This design was run with a modified .lib file in place of the original IHP SG13G2 PDK's. Gate delays, capacitances and power were changed (see the excerpt below), so these are not the results of the original IHP SG13G2. The PDK's .lef, .gds and wire RC files are unchanged.

--- config.mk ---
export PLATFORM = ihp-sg13g2
export DESIGN_NAME = cc1200_spi_slave
export DESIGN_NICKNAME = d
export VERILOG_FILES = /design/src/rtl/cc1200_spi_slave.sv
export SDC_FILE = /design/constraint.sdc
export NUM_CORES = 1
export LEC_CHECK = 0
export BUFFER_PORTS_ARGS = -buffer_cell sg13g2_buf_4
export CORE_MARGIN = 20
export CORE_UTILIZATION = 45
export CTS_BUF_LIST = sg13g2_buf_4 sg13g2_buf_8 sg13g2_buf_16
export CTS_CLUSTER_DIAMETER = 150
export DETAILED_ROUTE_END_ITERATION = 7
export LIB_FILES = /design/modified/sg13g2_stdcell_typ_1p20V_25C.lib
export SLEW_MARGIN = 20
export SYNTH_ARGS = -nofsm -noshare
export SYNTH_HDL_FRONTEND = slang
export SYNTH_SLANG_ARGS = --single-unit
--- constraint.sdc ---
create_clock -name clk -period 1.3 [get_ports clk]
set_input_delay 0.065 -clock clk [delete_from_list [all_inputs] [get_ports clk]]
set_output_delay 0.065 -clock clk [all_outputs]
set_load 0.03 [all_outputs]
--- src/rtl/cc1200_spi_slave.sv ---
// cc1200_spi_slave: CC1200-style SPI mode-0 slave with a 64x8 register file.
// Ports: clk/rstn (async active-low) block clock and reset; SCLK/MOSI/CS_n/MISO SPI pins;
// Status chip state returned in the status byte; Busy transaction in progress;
// WrStrobe/WrAddr/WrData one-clk write notification; DbgAddr/DbgData combinational register read.
// Macro CC1200_SPI_SLV_BURST_EN: when defined the header burst bit enables auto-incrementing bursts.
module cc1200_spi_slave #(
  parameter logic [7:0] REG_INIT    = 8'h00,
  parameter int         SYNC_STAGES = 2
) (
  input  logic       clk,
  input  logic       rstn,
  input  logic       SCLK,
  input  logic       MOSI,
  output logic       MISO,
  input  logic       CS_n,
  input  logic [2:0] Status,
  output logic       Busy,
  output logic       WrStrobe,
  output logic [5:0] WrAddr,
  output logic [7:0] WrData,
  input  logic [5:0] DbgAddr,
  output logic [7:0] DbgData
);
  localparam int N = SYNC_STAGES;
  typedef enum logic [1:0] {IDLE, HDR, DATA} state_t;
  state_t state, state_nxt;
  logic [N-1:0] sclk_s, mosi_s, cs_s;
  logic started, armed, rw, done;
  logic [2:0] cnt;
  logic [6:0] rx;
  logic [7:0] tx;
  logic [5:0] addr;
  logic [7:0] regs [64];
  logic cs_hi, cs_fall, s_rise, s_fall, act, last, more;
  logic [7:0] byte_in;
`ifdef CC1200_SPI_SLV_BURST_EN
  logic burst;
  assign more = burst;
`else
  assign more = 1'b0;
`endif
  // armed only rises once CS_n has been seen high after reset, so a CS_n held
  // low through reset cannot fake a falling edge out of the reset-high chain.
  always_ff @(posedge clk or negedge rstn) begin
    if (!rstn) begin
      sclk_s  <= '0;
      mosi_s  <= '0;
      cs_s    <= '1;
      started <= 1'b0;
      armed   <= 1'b0;
    end else begin
      sclk_s  <= {sclk_s[N-2:0], SCLK};
      mosi_s  <= {mosi_s[N-2:0], MOSI};
      cs_s    <= {cs_s[N-2:0], CS_n};
      started <= 1'b1;
      armed   <= armed | (started & cs_s[0]);
    end
  end
  assign cs_hi   = cs_s[N-2];
  assign cs_fall = ~cs_s[N-2] & cs_s[N-1] & armed;
  assign s_rise  = sclk_s[N-2] & ~sclk_s[N-1];
  assign s_fall  = ~sclk_s[N-2] & sclk_s[N-1];
  assign act     = (state != IDLE) & ~cs_hi;
  assign last    = s_rise & (cnt == 3'd7);
  assign byte_in = {rx, mosi_s[N-1]};
  always_ff @(posedge clk or negedge rstn) begin
    if (!rstn) state <= IDLE;
    else state <= state_nxt;
  end
  always_comb begin
    state_nxt = state;
    if (state == IDLE) state_nxt = cs_fall ? HDR : IDLE;
    else if (cs_hi) state_nxt = IDLE;
    else if (state == HDR && last) state_nxt = DATA;
  end
  // The next byte replaces the shift on the falling edge that ends a byte
  // (counter back at 0), so its MSB is on MISO before the next rising edge.
  always_ff @(posedge clk or negedge rstn) begin
    if (!rstn) begin
      cnt      <= 3'd0;
      rx       <= 7'd0;
      tx       <= 8'h00;
      addr     <= 6'd0;
      rw       <= 1'b0;
      done     <= 1'b0;
      WrStrobe <= 1'b0;
      WrAddr   <= 6'd0;
      WrData   <= 8'h00;
`ifdef CC1200_SPI_SLV_BURST_EN
      burst    <= 1'b0;
`endif
    end else begin
      WrStrobe <= 1'b0;
      if (state == IDLE) begin
        cnt  <= 3'd0;
        rx   <= 7'd0;
        tx   <= cs_fall ? {1'b0, Status, 4'h0} : 8'h00;
        done <= 1'b0;
      end else if (cs_hi) begin
        cnt <= 3'd0;
        rx  <= 7'd0;
        tx  <= 8'h00;
      end else begin
        if (s_rise) begin
          cnt <= cnt + 3'd1;
          rx  <= byte_in[6:0];
        end
        if (last && state == HDR) begin
          rw    <= byte_in[7];
          addr  <= byte_in[5:0];
`ifdef CC1200_SPI_SLV_BURST_EN
          burst <= byte_in[6];
`endif
        end
        if (last && state == DATA) begin
          if (!done && !rw) begin
            WrStrobe <= 1'b1;
            WrAddr   <= addr;
            WrData   <= byte_in;
          end
          if (more) addr <= addr + 6'd1;
          else done <= 1'b1;
        end
        if (s_fall) tx <= (state == DATA && cnt == 3'd0) ? ((rw && !done) ? regs[addr] : 8'h00) : {tx[6:0], 1'b0};
      end
    end
  end
  // The register commits at the end of the strobe cycle, so a debug read
  // during the strobe still shows the old contents.
  always_ff @(posedge clk or negedge rstn) begin
    if (!rstn) for (int i = 0; i < 64; i++) regs[i] <= REG_INIT;
    else if (WrStrobe) regs[WrAddr] <= WrData;
  end
  assign Busy    = state != IDLE;
  assign MISO    = act & tx[7];
  assign DbgData = regs[DbgAddr];
endmodule
--- ihp-sg13g2_excerpts/config.mk ---
# Some lines of ihp-sg13g2/config.mk
# A value set with ?= is a default, which the design's own settings replace.
export DONT_USE_CELLS += \
sg13g2_lgcp_1 \
sg13g2_sighold \
sg13g2_slgcp_1 \
sg13g2_dfrbp_2
export CORE_MARGIN ?= 17.5
export PLACE_DENSITY ?= 0.65
export MIN_ROUTING_LAYER    ?= Metal2
export MAX_ROUTING_LAYER    ?= Metal5
--- ihp-sg13g2_excerpts/tech.lef ---
# Some lines of ihp-sg13g2/lef/sg13g2_tech.lef
LAYER Metal1
  TYPE ROUTING ;
  DIRECTION HORIZONTAL ;
  PITCH 0.42 ;
  WIDTH 0.16 ;
END Metal1
LAYER Metal2
  TYPE ROUTING ;
  DIRECTION VERTICAL ;
  PITCH 0.48 ;
  WIDTH 0.20 ;
END Metal2
LAYER Metal3
  TYPE ROUTING ;
  DIRECTION HORIZONTAL ;
  PITCH 0.42 ;
  WIDTH 0.20 ;
END Metal3
LAYER Metal4
  TYPE ROUTING ;
  DIRECTION VERTICAL ;
  PITCH 0.48 ;
  WIDTH 0.20 ;
END Metal4
LAYER Metal5
  TYPE ROUTING ;
  DIRECTION HORIZONTAL ;
  PITCH 0.42 ;
  WIDTH 0.20 ;
END Metal5
# Some lines of ihp-sg13g2/lef/sg13g2_stdcell.lef
SITE CoreSite
  CLASS CORE ;
  SIZE 0.48 BY 3.78 ;
END CoreSite
--- ihp-sg13g2_excerpts/setRC.tcl ---
# Some lines of ihp-sg13g2/setRC.tcl
# Resistance in kohm and capacitance in pF, per um of wire. Final timing uses extracted values instead.
set_layer_rc -layer Metal2 -resistance 2.53519E-03 -capacitance 1.69121E-04
set_layer_rc -layer Metal3 -resistance 1.54329E-03 -capacitance 1.82832E-04
set_layer_rc -layer Metal4 -resistance 6.31424E-04 -capacitance 1.66454E-04
set_layer_rc -layer Metal5 -resistance 6.84051E-04 -capacitance 8.57431E-05
set_wire_rc -signal -resistance 2.07259E-03 -capacitance 1.73072E-04
set_wire_rc -clock -resistance 2.48603E-03 -capacitance 1.44812E-04
--- ihp-sg13g2_excerpts/modified/cells.lib ---
/* Modified .lib (not the original IHP SG13G2 values) */
/* Excerpt of the modified library that the flow read. It holds, for a selection of cell families,
   the type with the most instances after synthesis of run 1. Some cells of the worst setup path
   after synthesis of run 1 are included. Some of that path's arcs have their delay table, with only
   the index points near the path's slews and loads. Where several tables fit an arc's edges, the
   slowest sets its delay; tables that set no delay on this path are left out. The other tables are
   samples, cut to their first index points. Everything else is left out. */
/* /design/modified/sg13g2_stdcell_typ_1p20V_25C.lib (modified) */
library (sg13g2_stdcell_typ_1p20V_25C) {
  delay_model : table_lookup;
  capacitive_load_unit (1,pf);
  leakage_power_unit : "1pW";
  time_unit : "1ns";
  voltage_unit : "1V";
  nom_voltage : 1.2;
  power_lut_template (POWER_7x7ds1) {
    variable_1 : input_transition_time;
    variable_2 : total_output_net_capacitance;
  }
  lu_table_template (TIMING_DELAY_7x7ds1) {
    variable_1 : input_net_transition;
    variable_2 : total_output_net_capacitance;
  }
  power_lut_template (passive_POWER_7x1ds1) {
    variable_1 : input_transition_time;
  }
  cell (sg13g2_a21oi_1) {
    area : 9.072;
    cell_leakage_power : 156.833;
    pin (Y) {
      direction : "output";
      function : "!((A1*A2)+B1)";
      timing () {
        related_pin : "A1";
        timing_sense : negative_unate;
        timing_type : combinational;
        cell_rise (TIMING_DELAY_7x7ds1) {
          index_1 ("0.0186, 0.0966, 0.174");
          index_2 ("0.001, 0.0234");
          values ( \
            "0.0248624, 0.0947126", \
            "0.0385033, 0.111916", \
            "0.0459704, 0.12638" \
          );
        }
      }
    }
    pin (A1) {
      direction : "input";
      capacitance : 0.00259197;
    }
    pin (A2) {
      direction : "input";
      capacitance : 0.00262256;
    }
    pin (B1) {
      direction : "input";
      capacitance : 0.00247533;
    }
  }
  cell (sg13g2_and2_1) {
    area : 9.072;
    cell_leakage_power : 162.38;
    pin (X) {
      direction : "output";
      function : "(A*B)";
      timing () {
        related_pin : "A";
        timing_sense : positive_unate;
        timing_type : combinational;
        cell_rise (TIMING_DELAY_7x7ds1) {
          index_1 ("0.0186, 0.0966, 0.174");
          index_2 ("0.001, 0.0234, 0.039");
          values ( \
            "0.0503861, 0.102662, 0.135877", \
            "0.0748503, 0.127866, 0.161023", \
            "0.0909044, 0.144548, 0.177876" \
          );
        }
      }
    }
    pin (A) {
      direction : "input";
      capacitance : 0.00239001;
    }
    pin (B) {
      direction : "input";
      capacitance : 0.00238395;
    }
  }
  cell (sg13g2_buf_2) {
    area : 9.072;
    cell_leakage_power : 206.961;
    pin (X) {
      direction : "output";
      function : "A";
      timing () {
        related_pin : "A";
        timing_sense : positive_unate;
        timing_type : combinational;
        cell_rise (TIMING_DELAY_7x7ds1) {
          index_1 ("0.0186, 0.0966");
          index_2 ("0.001, 0.0468, 0.078");
          values ( \
            "0.0431726, 0.0971755, 0.130875", \
            "0.0720015, 0.126837, 0.160499" \
          );
        }
      }
      internal_power () {
        related_pin : "A";
        rise_power (POWER_7x7ds1) {
          index_1 ("0.0186, 0.0966, 0.174");
          index_2 ("0.001, 0.0468");
          values ( \
            "0.00806225, 0.00888042", \
            "0.00784251, 0.00845305", \
            "0.00790517, 0.00823715" \
          );
        }
      }
    }
    pin (A) {
      direction : "input";
      capacitance : 0.00275022;
    }
  }
  cell (sg13g2_buf_4) {
    area : 14.5152;
    pin (X) {
      direction : "output";
      function : "A";
      timing () {
        related_pin : "A";
        timing_sense : positive_unate;
        timing_type : combinational;
        cell_rise (TIMING_DELAY_7x7ds1) {
          index_1 ("0.0186, 0.0966, 0.174");
          index_2 ("0.001, 0.0936, 0.156, 0.2592");
          values ( \
            "0.0545643, 0.112783, 0.14668, 0.201985", \
            "0.0866727, 0.145803, 0.179523, 0.234945", \
            "0.109393, 0.170427, 0.204018, 0.259234" \
          );
        }
      }
    }
    pin (A) {
      direction : "input";
      capacitance : 0.00388726;
    }
  }
  cell (sg13g2_buf_8) {
    area : 23.5872;
    pin (X) {
      direction : "output";
      function : "A";
      timing () {
        related_pin : "A";
        timing_sense : positive_unate;
        timing_type : combinational;
        cell_rise (TIMING_DELAY_7x7ds1) {
          index_1 ("0.0186, 0.0966");
          index_2 ("0.001, 0.1872, 0.312");
          values ( \
            "0.0430202, 0.0991075, 0.132885", \
            "0.0721324, 0.129125, 0.162788" \
          );
        }
      }
    }
    pin (A) {
      direction : "input";
      capacitance : 0.00899407;
    }
  }
  cell (sg13g2_dfrbpq_1) {
    area : 48.9888;
    cell_leakage_power : 627.935;
    pin (Q) {
      direction : "output";
      function : "IQ";
      timing () {
        related_pin : "CLK";
        timing_sense : non_unate;
        timing_type : rising_edge;
        cell_rise (TIMING_DELAY_7x7ds1) {
          index_1 ("0.0186, 0.0966");
          index_2 ("0.001, 0.0234");
          values ( \
            "0.0844085, 0.11964", \
            "0.104697, 0.140239" \
          );
        }
      }
    }
    pin (CLK) {
      direction : "input";
      capacitance : 0.00243732;
      internal_power () {
        rise_power (passive_POWER_7x1ds1) {
          index_1 ("0.0186, 0.0966, 0.174");
          values ( \
            "0.010384, 0.0100209, 0.0100457" \
          );
        }
      }
    }
    pin (D) {
      direction : "input";
      capacitance : 0.00124927;
    }
    pin (RESET_B) {
      direction : "input";
      capacitance : 0.00447626;
    }
    ff (IQ,IQN) {
      clear : "RESET_B'";
      clocked_on : "CLK";
      next_state : "D";
    }
  }
  cell (sg13g2_inv_1) {
    area : 5.4432;
    cell_leakage_power : 115.926;
    pin (Y) {
      direction : "output";
      function : "!(A)";
      timing () {
        related_pin : "A";
        timing_sense : negative_unate;
        timing_type : combinational;
        cell_rise (TIMING_DELAY_7x7ds1) {
          index_1 ("0.0186, 0.0966");
          index_2 ("0.001, 0.0234, 0.039");
          values ( \
            "0.0172743, 0.0713134, 0.107635", \
            "0.0334601, 0.106998, 0.144767" \
          );
        }
      }
    }
    pin (A) {
      direction : "input";
      capacitance : 0.00217926;
    }
  }
  cell (sg13g2_mux2_1) {
    area : 18.144;
    cell_leakage_power : 630.628;
    pin (X) {
      direction : "output";
      function : "(!S*A0)+(S*A1)";
      internal_power () {
        related_pin : "S";
        rise_power (POWER_7x7ds1) {
          index_1 ("0.0186, 0.0966");
          index_2 ("0.001, 0.0234");
          values ( \
            "0.00907677, 0.00945737", \
            "0.00898543, 0.00934673" \
          );
        }
      }
    }
    pin (A0) {
      direction : "input";
      capacitance : 0.00269713;
    }
    pin (A1) {
      direction : "input";
      capacitance : 0.00279807;
    }
    pin (S) {
      direction : "input";
      capacitance : 0.0048988;
    }
  }
  cell (sg13g2_mux4_1) {
    area : 38.1024;
    pin (X) {
      direction : "output";
      function : "(A0*(!S0*!S1))+(A1*(S0*!S1))+(A2*(!S0*S1))+(A3*(S0*S1))";
      timing () {
        related_pin : "S0";
        timing_sense : negative_unate;
        timing_type : combinational;
        when : "(A2 * !A3 * S1)";
        cell_fall (TIMING_DELAY_7x7ds1) {
          index_1 ("0.0186, 0.0966");
          index_2 ("0.001, 0.0234");
          values ( \
            "0.16561, 0.234412", \
            "0.199264, 0.267946" \
          );
        }
      }
    }
    pin (A0) {
      direction : "input";
      capacitance : 0.00269893;
    }
    pin (A1) {
      direction : "input";
      capacitance : 0.00267695;
    }
    pin (A2) {
      direction : "input";
      capacitance : 0.00269762;
    }
    pin (A3) {
      direction : "input";
      capacitance : 0.00275753;
    }
    pin (S0) {
      direction : "input";
      capacitance : 0.00800132;
    }
    pin (S1) {
      direction : "input";
      capacitance : 0.00486751;
    }
  }
  cell (sg13g2_nand2_1) {
    area : 7.2576;
    cell_leakage_power : 93.4324;
    pin (Y) {
      direction : "output";
      function : "!(A*B)";
      timing () {
        related_pin : "A";
        timing_sense : negative_unate;
        timing_type : combinational;
        cell_rise (TIMING_DELAY_7x7ds1) {
          index_1 ("0.0186, 0.0966, 0.174");
          index_2 ("0.001, 0.0234");
          values ( \
            "0.0165841, 0.063408", \
            "0.0319051, 0.0945445", \
            "0.0395509, 0.119215" \
          );
        }
      }
    }
    pin (A) {
      direction : "input";
      capacitance : 0.00242418;
    }
    pin (B) {
      direction : "input";
      capacitance : 0.00250162;
    }
  }
  cell (sg13g2_nor2_1) {
    area : 7.2576;
    cell_leakage_power : 101.996;
    pin (Y) {
      direction : "output";
      function : "!(A+B)";
      timing () {
        related_pin : "A";
        timing_sense : negative_unate;
        timing_type : combinational;
        cell_rise (TIMING_DELAY_7x7ds1) {
          index_1 ("0.0186, 0.0966, 0.174");
          index_2 ("0.001, 0.0234, 0.039");
          values ( \
            "0.0302025, 0.1245, 0.189141", \
            "0.0472396, 0.146909, 0.211767", \
            "0.056497, 0.166461, 0.232147" \
          );
        }
      }
    }
    pin (A) {
      direction : "input";
      capacitance : 0.00218929;
    }
    pin (B) {
      direction : "input";
      capacitance : 0.00210172;
    }
  }
  cell (sg13g2_o21ai_1) {
    area : 9.072;
    cell_leakage_power : 319.133;
    pin (Y) {
      direction : "output";
      function : "!((A1+A2)*B1)";
      timing () {
        related_pin : "A1";
        timing_sense : negative_unate;
        timing_type : combinational;
        cell_rise (TIMING_DELAY_7x7ds1) {
          index_1 ("0.0186, 0.0966");
          index_2 ("0.001, 0.0234");
          values ( \
            "0.0621626, 0.207973", \
            "0.0886739, 0.23811" \
          );
        }
      }
    }
    pin (A1) {
      direction : "input";
      capacitance : 0.0023938;
    }
    pin (A2) {
      direction : "input";
      capacitance : 0.00237183;
    }
    pin (B1) {
      direction : "input";
      capacitance : 0.00227884;
    }
  }
  cell (sg13g2_or2_1) {
    area : 9.072;
    cell_leakage_power : 289.535;
    pin (X) {
      direction : "output";
      function : "(A+B)";
      timing () {
        related_pin : "A";
        timing_sense : positive_unate;
        timing_type : combinational;
        cell_rise (TIMING_DELAY_7x7ds1) {
          index_1 ("0.0186, 0.0966, 0.174");
          index_2 ("0.001, 0.0234, 0.039");
          values ( \
            "0.0411477, 0.0893089, 0.121015", \
            "0.0682772, 0.11682, 0.148565", \
            "0.0857728, 0.134951, 0.166666" \
          );
        }
      }
    }
    pin (A) {
      direction : "input";
      capacitance : 0.00180219;
    }
    pin (B) {
      direction : "input";
      capacitance : 0.0016769;
    }
  }
  cell (sg13g2_tiehi) {
    area : 7.2576;
    cell_leakage_power : 114.39;
    pin (L_HI) {
      direction : "output";
      function : "1";
    }
  }
  cell (sg13g2_xor2_1) {
    area : 14.5152;
    cell_leakage_power : 219.932;
    pin (X) {
      direction : "output";
      function : "(A^B)";
      timing () {
        related_pin : "A";
        timing_sense : non_unate;
        timing_type : combinational;
        cell_rise (TIMING_DELAY_7x7ds1) {
          index_1 ("0.0186, 0.0966");
          index_2 ("0.001, 0.0234, 0.039");
          values ( \
            "0.0311249, 0.101054, 0.148947", \
            "0.04629, 0.118597, 0.166646" \
          );
        }
      }
    }
    pin (A) {
      direction : "input";
      capacitance : 0.00396424;
    }
    pin (B) {
      direction : "input";
      capacitance : 0.00354357;
    }
  }
}
The following results are with the modified .lib, not the original.
After elaboration in Yosys (flattened, before gate mapping)
Cells that the tools add are included.

storage, ports and cells
  register bits after elaboration = 563
  input bits = 14
  output and inout bits = 25
  logic and storage cells = 154

cells by class
  add/sub/neg operators = 1
  order comparisons = 4
  equality and inequality tests = 4
  mux-type cells = 32
  bitwise gates (word level) = 16
  reductions and logical operators = 18

operators by type and width
  cell                                                        number
  bitwise mux 512 bit                                         1
  binary-select mux 8 bit (select 6 bit)                      2
  two-way mux 8 bit                                           10
  demux 8 bit (select 6 bit)                                  1
  two-way mux 7 bit                                           4
  greater-or-equal comparator 7 bit, second input constant    3
  inverter 6 -> 7 bit                                         3
  two-way mux 3 bit                                           3
  nonzero test 3 bit                                          3
  AND 1 bit                                                   8
  two-way mux 1 bit                                           8
  less-than comparator 7 x 1 -> 1 bit, second input constant  1
  logical AND 1 bit                                           6
  two-way mux 2 bit                                           3
  inverter 1 bit                                              4
  AND reduction 4 bit                                         1
  nonzero test 2 bit                                          2
  adder 3 x 1 -> 3 bit, second input constant                 1
  == test 3 bit, second input constant                        1
  zero test 3 bit                                             1
  AND reduction 3 bit                                         1
  == test 2 x 1 -> 1 bit, second input constant               1
  == test 2 bit, second input constant                        1
  zero test 1 bit                                             2
  other kinds (4)                                             4

Longest topological paths before layout
Gate-level depths: netlist of run 1.

  depth in word-level cells = 9
  gate-level depth with buffers = 10
  mapped depth without buffers = 6

Worst setup path after synthesis of run 1
Ideal clock, no wire load.

  path kind = input -> output
  start = input DbgAddr[2]
  end = output DbgData[6]
  arrival = 0.904 ns
  data required time = 1.235 ns
  slack = 0.331 ns
  cell stages on the path = 6
  buffers on the path = 3
  path through = buf_2 > buf_8 > buf_4 > mux4_1 > mux4_1 > mux4_1

between the ends
  cells in the longest elaborated chain, start to end = 4

ends and longest elaborated chain
  item                                                  RTL line  text
  from (decl)                                           21        input logic [5:0] DbgAddr,
  inverter 6 -> 7 bit (implied by the code)             136       assign DbgData = regs[DbgAddr];
  binary-select mux 8 bit (select 6 bit)                136
  two-way mux 8 bit (implied by the code) (2 in a row)  136
  to (decl)                                             22        output logic [7:0] DbgData

No other way between the ends. The select of a mux whose other input is x is not followed.

Worst setup path in the final report of run 1
  start = input DbgAddr[2]
  end = output DbgData[2]

Same word-level chain as after synthesis.

Use of the excerpt's cells after synthesis of run 1
cells by type
  library cell                   number  total area (um^2)
  mux2_1                         573     10396.5
  dfrbpq_1                       563     27580.7
  mux4_1                         292     11125.9
  buf_2                          113     1025.1
  nor2_1                         86      624.2
  nand2_1                        45      326.6
  buf_8                          33      778.4
  o21ai_1                        28      254.0
  buf_4                          22      319.3
  a21oi_1                        22      199.6
  or2_1                          12      108.9
  inv_1                          9       49.0
  and2_1                         8       72.6
  xor2_1                         2       29.0
  tiehi                          1       7.3
  types not in the excerpt (20)  237     2240.4
  all cells                      2046    55137.4

Cell delays on the worst setup path before layout of run 1
Ideal clock, no wire load.

launch
  path kind = input -> output
  input arrival = 0.0650 ns

arcs
  library cell  pins     transitions   input slew (ns)  fanout  output load (pF)  arc delay (ns)
  buf_2         A -> X   rise -> rise  0.0000           2       0.0183            0.0566
  buf_8         A -> X   rise -> rise  0.0369           9       0.0729            0.0716
  buf_4         A -> X   rise -> rise  0.0383           10      0.0954            0.1221
  mux4_1        S0 -> X  rise -> fall  0.0838           1       0.0027            0.1990
  mux4_1        A3 -> X  fall -> fall  0.0321           1       0.0027            0.1557
  mux4_1        A3 -> X  fall -> fall  0.0329           1       0.0300            0.2338

at the end point
  arrival = 0.9038 ns
  data required time = 1.2350 ns
  slack = 0.3312 ns

The following results are with the modified .lib, not the original.
==> impl_metrics.tcl, run 1 <==
set metrics [dict create \
    ioPinCount 39 \
    synth_top_cell_area_share_pct 50.02 \
    drv_slew 0 \
    tap_cells 0 \
    grt_max_degree 17 \
    vdd_drop_max_mv 31.23 \
    fill_cells 6018 \
    seq_area_um2 27640 \
    synth_most_common_cell "mux2_1" \
    muxShareOfSynthArea_pct 39.03 \
    firstDrtPassIters 5 \
    vias 19265 \
    p_leak_nw 7855 \
    path_class "in -> out" \
    route.metal4.wl_mm 4.582 \
    final_cells 2387 \
    power_w 0.03773 \
    crit_path_start_kind "primary input" \
    die_h_um 390.0 \
    die-width_um 390.0 \
    placedCellCount 2271 \
    crit_path_frequent_cell "buf_4" \
    synth_flop_cell "dfrbpq_1" \
    cts.sinks 563 \
    avgViaCountPerCell 8.071 \
    metal2_usage_pct 24.85 \
    timing.rr.start "addr[2]" \
    grt.overflow.total 0 \
    gp_congestion 0.5049 \
    status "finished, violations left" \
    tightest_slew_ns 0.3842 \
    htree_levels 4 \
    period_share_pct 104.8 \
    max-cap-violations 0 \
    ys_warn_count 1 \
    worstRegToRegCells 8 \
    diodes 0 \
    globalRoutemetal4Util_pct 0.5535 \
    gr-usage-all-layers_pct 10.63 \
    setup_viol 2 \
    grt_busiest_layer "Metal2" \
    violations "max-fanout violations, negative setup slack" \
    worstSetupEndpointType "output pin" \
    grt_pass1_wl_mm 180.6 \
    dp_hpwl_mm 94.70 \
    power_density_nw_per_um2 609.1 \
    r2r_end "tx[7]" \
    dpl_worst_slack_ns -0.03939 \
    netlist_instances 2046 \
    syn_nets 2060 \
    drt_iter0_drc 1310 \
    synth_simple_gate_area_share_pct 4.242 \
    antenna_found_initial 0 \
    cts_inserted_buffers 88 \
    cts_tree "done" \
    drc 0 \
    clk_pin_slew_worst_paths_ns 0.02 \
    hold_viol 0 \
    crit_buf_inv 5 \
    hold_path_class "in -> async" \
    area_growth_pct 12.32 \
    arrival_ns 1.30 \
    drt-wirelength-per-cell_um 52.96 \
    cp.required_ns 1.24 \
    slowest_delay_ns 0.25 \
    start_util_pct 45.87 \
    coreArea_um2 120200 \
    synth_compound_gate_area_share_pct 1.243 \
    fmaxAchievable_mhz 733.9 \
    synth-seq-cells 563 \
    synth_xor_area_share_pct 0.07898 \
    yosys.area.top_type "dfrbpq_1" \
    yosys-top-cells-count "mux2_1 (573), dfrbpq_1 (563), mux4_1 (292)" \
    critPathSlowestCell "o21ai_1" \
    metal3_length_mm 58.93 \
    ctsLongestPathBuffers 3 \
    synth_area_leaders "dfrbpq_1 (50%), mux4_1 (20%), mux2_1 (19%)" \
    slew_headroom_pct 84.68 \
    nets 2393 \
    critPathMaxFanout 8 \
    path_cells "buf_4 > buf_8 > buf_2 > mux4_1 > mux4_1 > o21ai_1 > buf_4 > a221oi_1 > buf_4" \
    rows 91 \
    drive_gt1_share_pct 15.08 \
    cts_root_buf "buf_16" \
    post-route-min-period_ns 1.363 \
    avgSynthCellArea_um2 26.95 \
    clk_latency_ns 0.26 \
    crit_family "buffers and inverters" \
    rrSetupSlack_ns 0.11 \
    wl_mm 126.4 \
    wl_metal2_mm 62.80 \
    rsz0062_at_grt "yes" \
    die_area_um2 152100 \
    grt_pass1_vias 20345 \
    yosysSeqAreaShare_pct 50.02 \
    multi_input_area_um2 24610 \
    fin_ws_ns -0.06258 \
    grt.metal3_usage_pct 17.80 \
    drv_fanout 1 \
    ant_nets 0 \
    skew_ns 0.01800 \
    final_area_um2 61930 \
    synth_cell_type_count 35 \
    synth_comb_area_leader "multiplexers" \
    syn_area_um2 55140 \
    placed_area_um2 57230 \
    io_buffers 38 \
]
[flip-flops by register name, summed over array words and instances (netlist names)]
register	count
WrAddr	6
WrData	8
WrStrobe	1
addr	6
armed	1
cnt	3
cs_s	2
done	1
mosi_s	2
regs	512
rw	1
rx	7
sclk_s	2
started	1
state	2
tx	8
[power breakdown]
group / internal [W] / switching [W]
registers: 0.0221 / 0.00000988
clock network: 0.00904 / 0.00534
logic: 0.000663 / 0.000556
[cell families after synthesis]
logic type | Yosys count
buffers and inverters | 274
multiplexers | 865
XOR/XNOR | 3
AO/OA/AOI/OAI | 69
other | 1
flip-flops | 563
AND/OR/NAND/NOR | 271
[placed cells by master, fill, tap and decap left out, drive strengths merged]
master / count
mux2: 573
nor4: 4
and2: 8
nand2: 45
a22oi: 11
nand4: 21
or3: 3
nand3: 22
a21o: 2
a221oi: 6
dfrbpq: 563
inv: 11
a21oi: 22
o21ai: 28
or2: 12
nand3b: 4
nor3: 13
nor2b: 17
xnor2: 1
nand2b: 33
xor2: 2
and4: 2
buf: 598
tiehi: 1
nor2: 86
dlygate4sd3: 6
or4: 1
mux4: 292
[through the flow]
step / util (%) / hold slack, ns / TNS, ns
floorplan: - / 0.08240 / 0
global placement: 47.61 / 0.09971 / -0.09151
detailed placement: 47.61 / 0.1016 / -0.07142
CTS: 51.51 / 0.02185 / -0.2364
global route: 51.52 / 0.03266 / -0.4902
finish: 51.52 / 0.1057 / -0.09827
[worst max-delay path by stage]
stage / startpoint / cells after the start / end / slack (ns)
floorplan: DbgAddr[2] / 6 / DbgData[6] / 0.33
global placement: DbgAddr[2] / 9 / DbgData[5] / -0.06
detailed placement: DbgAddr[2] / 9 / DbgData[5] / -0.04
CTS: regs[50] / 7 / DbgData[2] / -0.10
global route: regs[42] / 7 / DbgData[2] / -0.17
finish: DbgAddr[2] / 9 / DbgData[2] / -0.06
[per-layer routing]
metal	part of all wire (%)	up-vias
Metal5	0.086	-
Metal4	3.6	14
Metal3	47	496
Metal2	50	9594
Metal1	-	9161
[layout make-up]
| type | instances | share of cell area, % |
|---|---|---|
| Clock buffer | 98 | 7.142 |
| Inverter | 11 | 0.1143 |
| Multi-Input combinational cell | 1208 | 39.74 |
| Sequential cell | 563 | 44.63 |
| Tie cell | 1 | 0.01172 |
| Timing Repair Buffer | 506 | 8.361 |
[timing repair]
action | 4_1_cts | 5_1_grt
endpoints found under the hold margin | 6 | 0
pin swaps | 3 | 4
setup endpoints to repair | 5 | 6
gates resized for setup | 31 | 9
setup buffers | 11 | 2
hold buffers | 6 | 0
Power figures use the tool's default switching activity.
==> inputs of run 2 (changes only) <==
- clock period: 1.3 -> 1.18 ns (I/O delays scaled with it)
The following results are with the modified .lib, not the original.
==> run 2 against run 1 <==
The flow still finishes with violations (max-fanout violations, negative setup slack). Global-route usage is 0.16 points higher. Combinational power up 14%. Register-to-register slack got worse by 0.07 ns. Sequential power up 10%. Largest cell class unchanged. Highest routed layer unchanged.
==> impl_metrics.tcl, run 2 (synthesis gave the netlist of run 1 again) <==
set metrics [dict create \
    rrSetupSlack_ns 0.04 \
    cts_root_buf "buf_16" \
    post-route-min-period_ns 1.259 \
    hold_viol 0 \
    area_growth_pct 14.09 \
    setup_viol 3 \
    top_regs "regs (512), WrData (8), tx (8)" \
    slew_headroom_pct 85.21 \
    dp_hpwl_mm 96.64 \
    grt_max_degree 17 \
    holdWs_ns 0.1060 \
    critPathSlowestCell "mux4_1" \
    drive_gt1_share_pct 16.04 \
    p_leak_nw 7742 \
    min_to "mosi_s[1]" \
    violations "max-fanout violations, negative setup slack" \
    start_util_pct 45.87 \
    worstRegToRegCells 9 \
    drt_iter0_drc 1177 \
    gr-usage-all-layers_pct 10.79 \
    grt.overflow.total 0 \
    wl_mm 128.8 \
    nets 2462 \
    grt_pass1_wl_mm 183.4 \
    hold_path_depth 0 \
    p_int_w 0.03508 \
    crit_path_start "regs[35]" \
    drt-wirelength-per-cell_um 52.45 \
    crit_path_frequent_cell "mux4_1" \
    clock_power_share_pct 38.1 \
    die_area_um2 152100 \
    slowest_delay_ns 0.19 \
    vias 19369 \
    ioPinCount 39 \
    skew_ns 0.006903 \
    drc 0 \
    timing.rr.start "addr[3]" \
    path_class "reg -> out" \
    p_sw_w 0.006512 \
    fin_ws_ns -0.07936 \
    critPathMaxFanout 2 \
    vdd_drop_max_mv 14.37 \
    r2r_end "tx[0]" \
    p_comb_share_pct 3.3 \
    htree_levels 4 \
    hp-start "mosi_s[0]" \
    worstSetupEndpointType "output pin" \
    hold_path_class "reg -> reg" \
    io_buffers 38 \
    drv_slew 0 \
    crit_path_start_kind "flip-flop" \
    status "finished, violations left" \
    tap_cells 0 \
    path_cells "mux4_1 > mux4_1 > nand2b_1 > o21ai_1 > a221oi_1 > buf_4" \
    clk_latency_ns 0.26 \
    cp.required_ns 1.12 \
    ant_nets 0 \
    max-cap-violations 0 \
    most-common-layout-cells "mux2_1 (573), dfrbpq_1 (525), buf_1 (325), mux4_1 (292), buf_2 (102)" \
    rsz0062_at_grt "yes" \
    grt_pass1_vias 20704 \
    coreArea_um2 120200 \
    cts_tree "done" \
    drv_fanout 1 \
    power.share.sequential_pct 58.6 \
    layout_commonest_cell "mux2_1" \
    arrival_ns 1.20 \
    utilization_pct 52.33 \
    clk_pin_slew_worst_paths_ns 0.02 \
    power_density_nw_per_um2 661.3 \
    switching_share_pct 15.65 \
    gp_congestion 0.4956 \
    die_h_um 390.0 \
    largest_reg_flops 512 \
    top_register "regs" \
    fmaxAchievable_mhz 794.1 \
    cts_inserted_buffers 88 \
    die-width_um 390.0 \
    rows 91 \
    period_share_pct 106.7 \
    firstDrtPassIters 5 \
    diodes 0 \
    tightest_slew_ns 0.3708 \
    avgViaCountPerCell 7.886 \
    antenna_found_initial 0 \
    cts.sinks 563 \
    ctsLongestPathBuffers 3 \
]
[run 2: critical path, delay by kind of cell (launching register included)]
kind | cells | cell delay [ns]
simple gates | 1 | 0.06
buf+inv | 1 | 0.13
compound gates | 2 | 0.29
mux | 2 | 0.35
flops | 1 | 0.10
[run 2: repair_timing]
item / 4_1_cts / 5_1_grt
gates resized for setup: 35 / 27
setup buffers: 9 / 9
hold buffers: 7 / 0
hold endpoints to repair: 7 / 0
setup endpoints to repair: 8 / 12
pin swaps: 6 / 13
[run 2: cell type report]
type | instances | area, µm²
clock buffer | 98 | 4424
fill | 6004 | 57300
inverter | 11 | 70.76
multi-input combinational | 1208 | 24630
sequential | 563 | 27650
tie | 1 | 7.258
timing repair buffer | 575 | 6124
[run 2: per-layer routing]
metal   vias to the layer above  part of all wire, %  wire length, µm  track usage, %
Metal5                        -               0.0078               10               0
Metal4                        6                  2.7             3469          0.2905
Metal3                      434                   47            60940           18.44
Metal2                     9638                   50            64390           25.02
Metal1                     9291                    -                -               -
[run 2: worst max path at each step]
stage	endpoint	slack, ns	depth (start not counted)
3_3_place_gp	DbgData[5]	-0.15	8
5_1_grt	DbgData[4]	-0.20	7
3_5_place_dp	DbgData[5]	-0.13	8
2_1_floorplan	DbgData[6]	0.22	6
4_1_cts	DbgData[4]	-0.15	7
6_report	DbgData[3]	-0.08	6
[run 2: stage by stage]
stage / instance area (µm²) / setup TNS, ns / worst slack (ns) / instances / power [W]
after global placement: 58040 / -0.4039 / -0.1526 / 2335 / 0.02585
final: 62910 / -0.1587 / -0.07936 / 2456 / 0.04160
after CTS: 62730 / -0.5103 / -0.1489 / 2447 / 0.04153
after global routing: 62910 / -0.8069 / -0.1967 / 2456 / 0.04229
after floorplan: 55140 / 0 / 0.2232 / 2046 / 0.02531
after detailed placement: 58040 / -0.3615 / -0.1304 / 2335 / 0.02586
[run 2: power by group through the flow]
stage	logic (W)	clock network, W	registers (W)
floorplan	0.000792	0	0.0245
global placement	0.00134	0	0.0245
detailed placement	0.00136	0	0.0245
CTS	0.00138	0.0158	0.0244
global route	0.00145	0.0165	0.0244
finish	0.00139	0.0158	0.0244
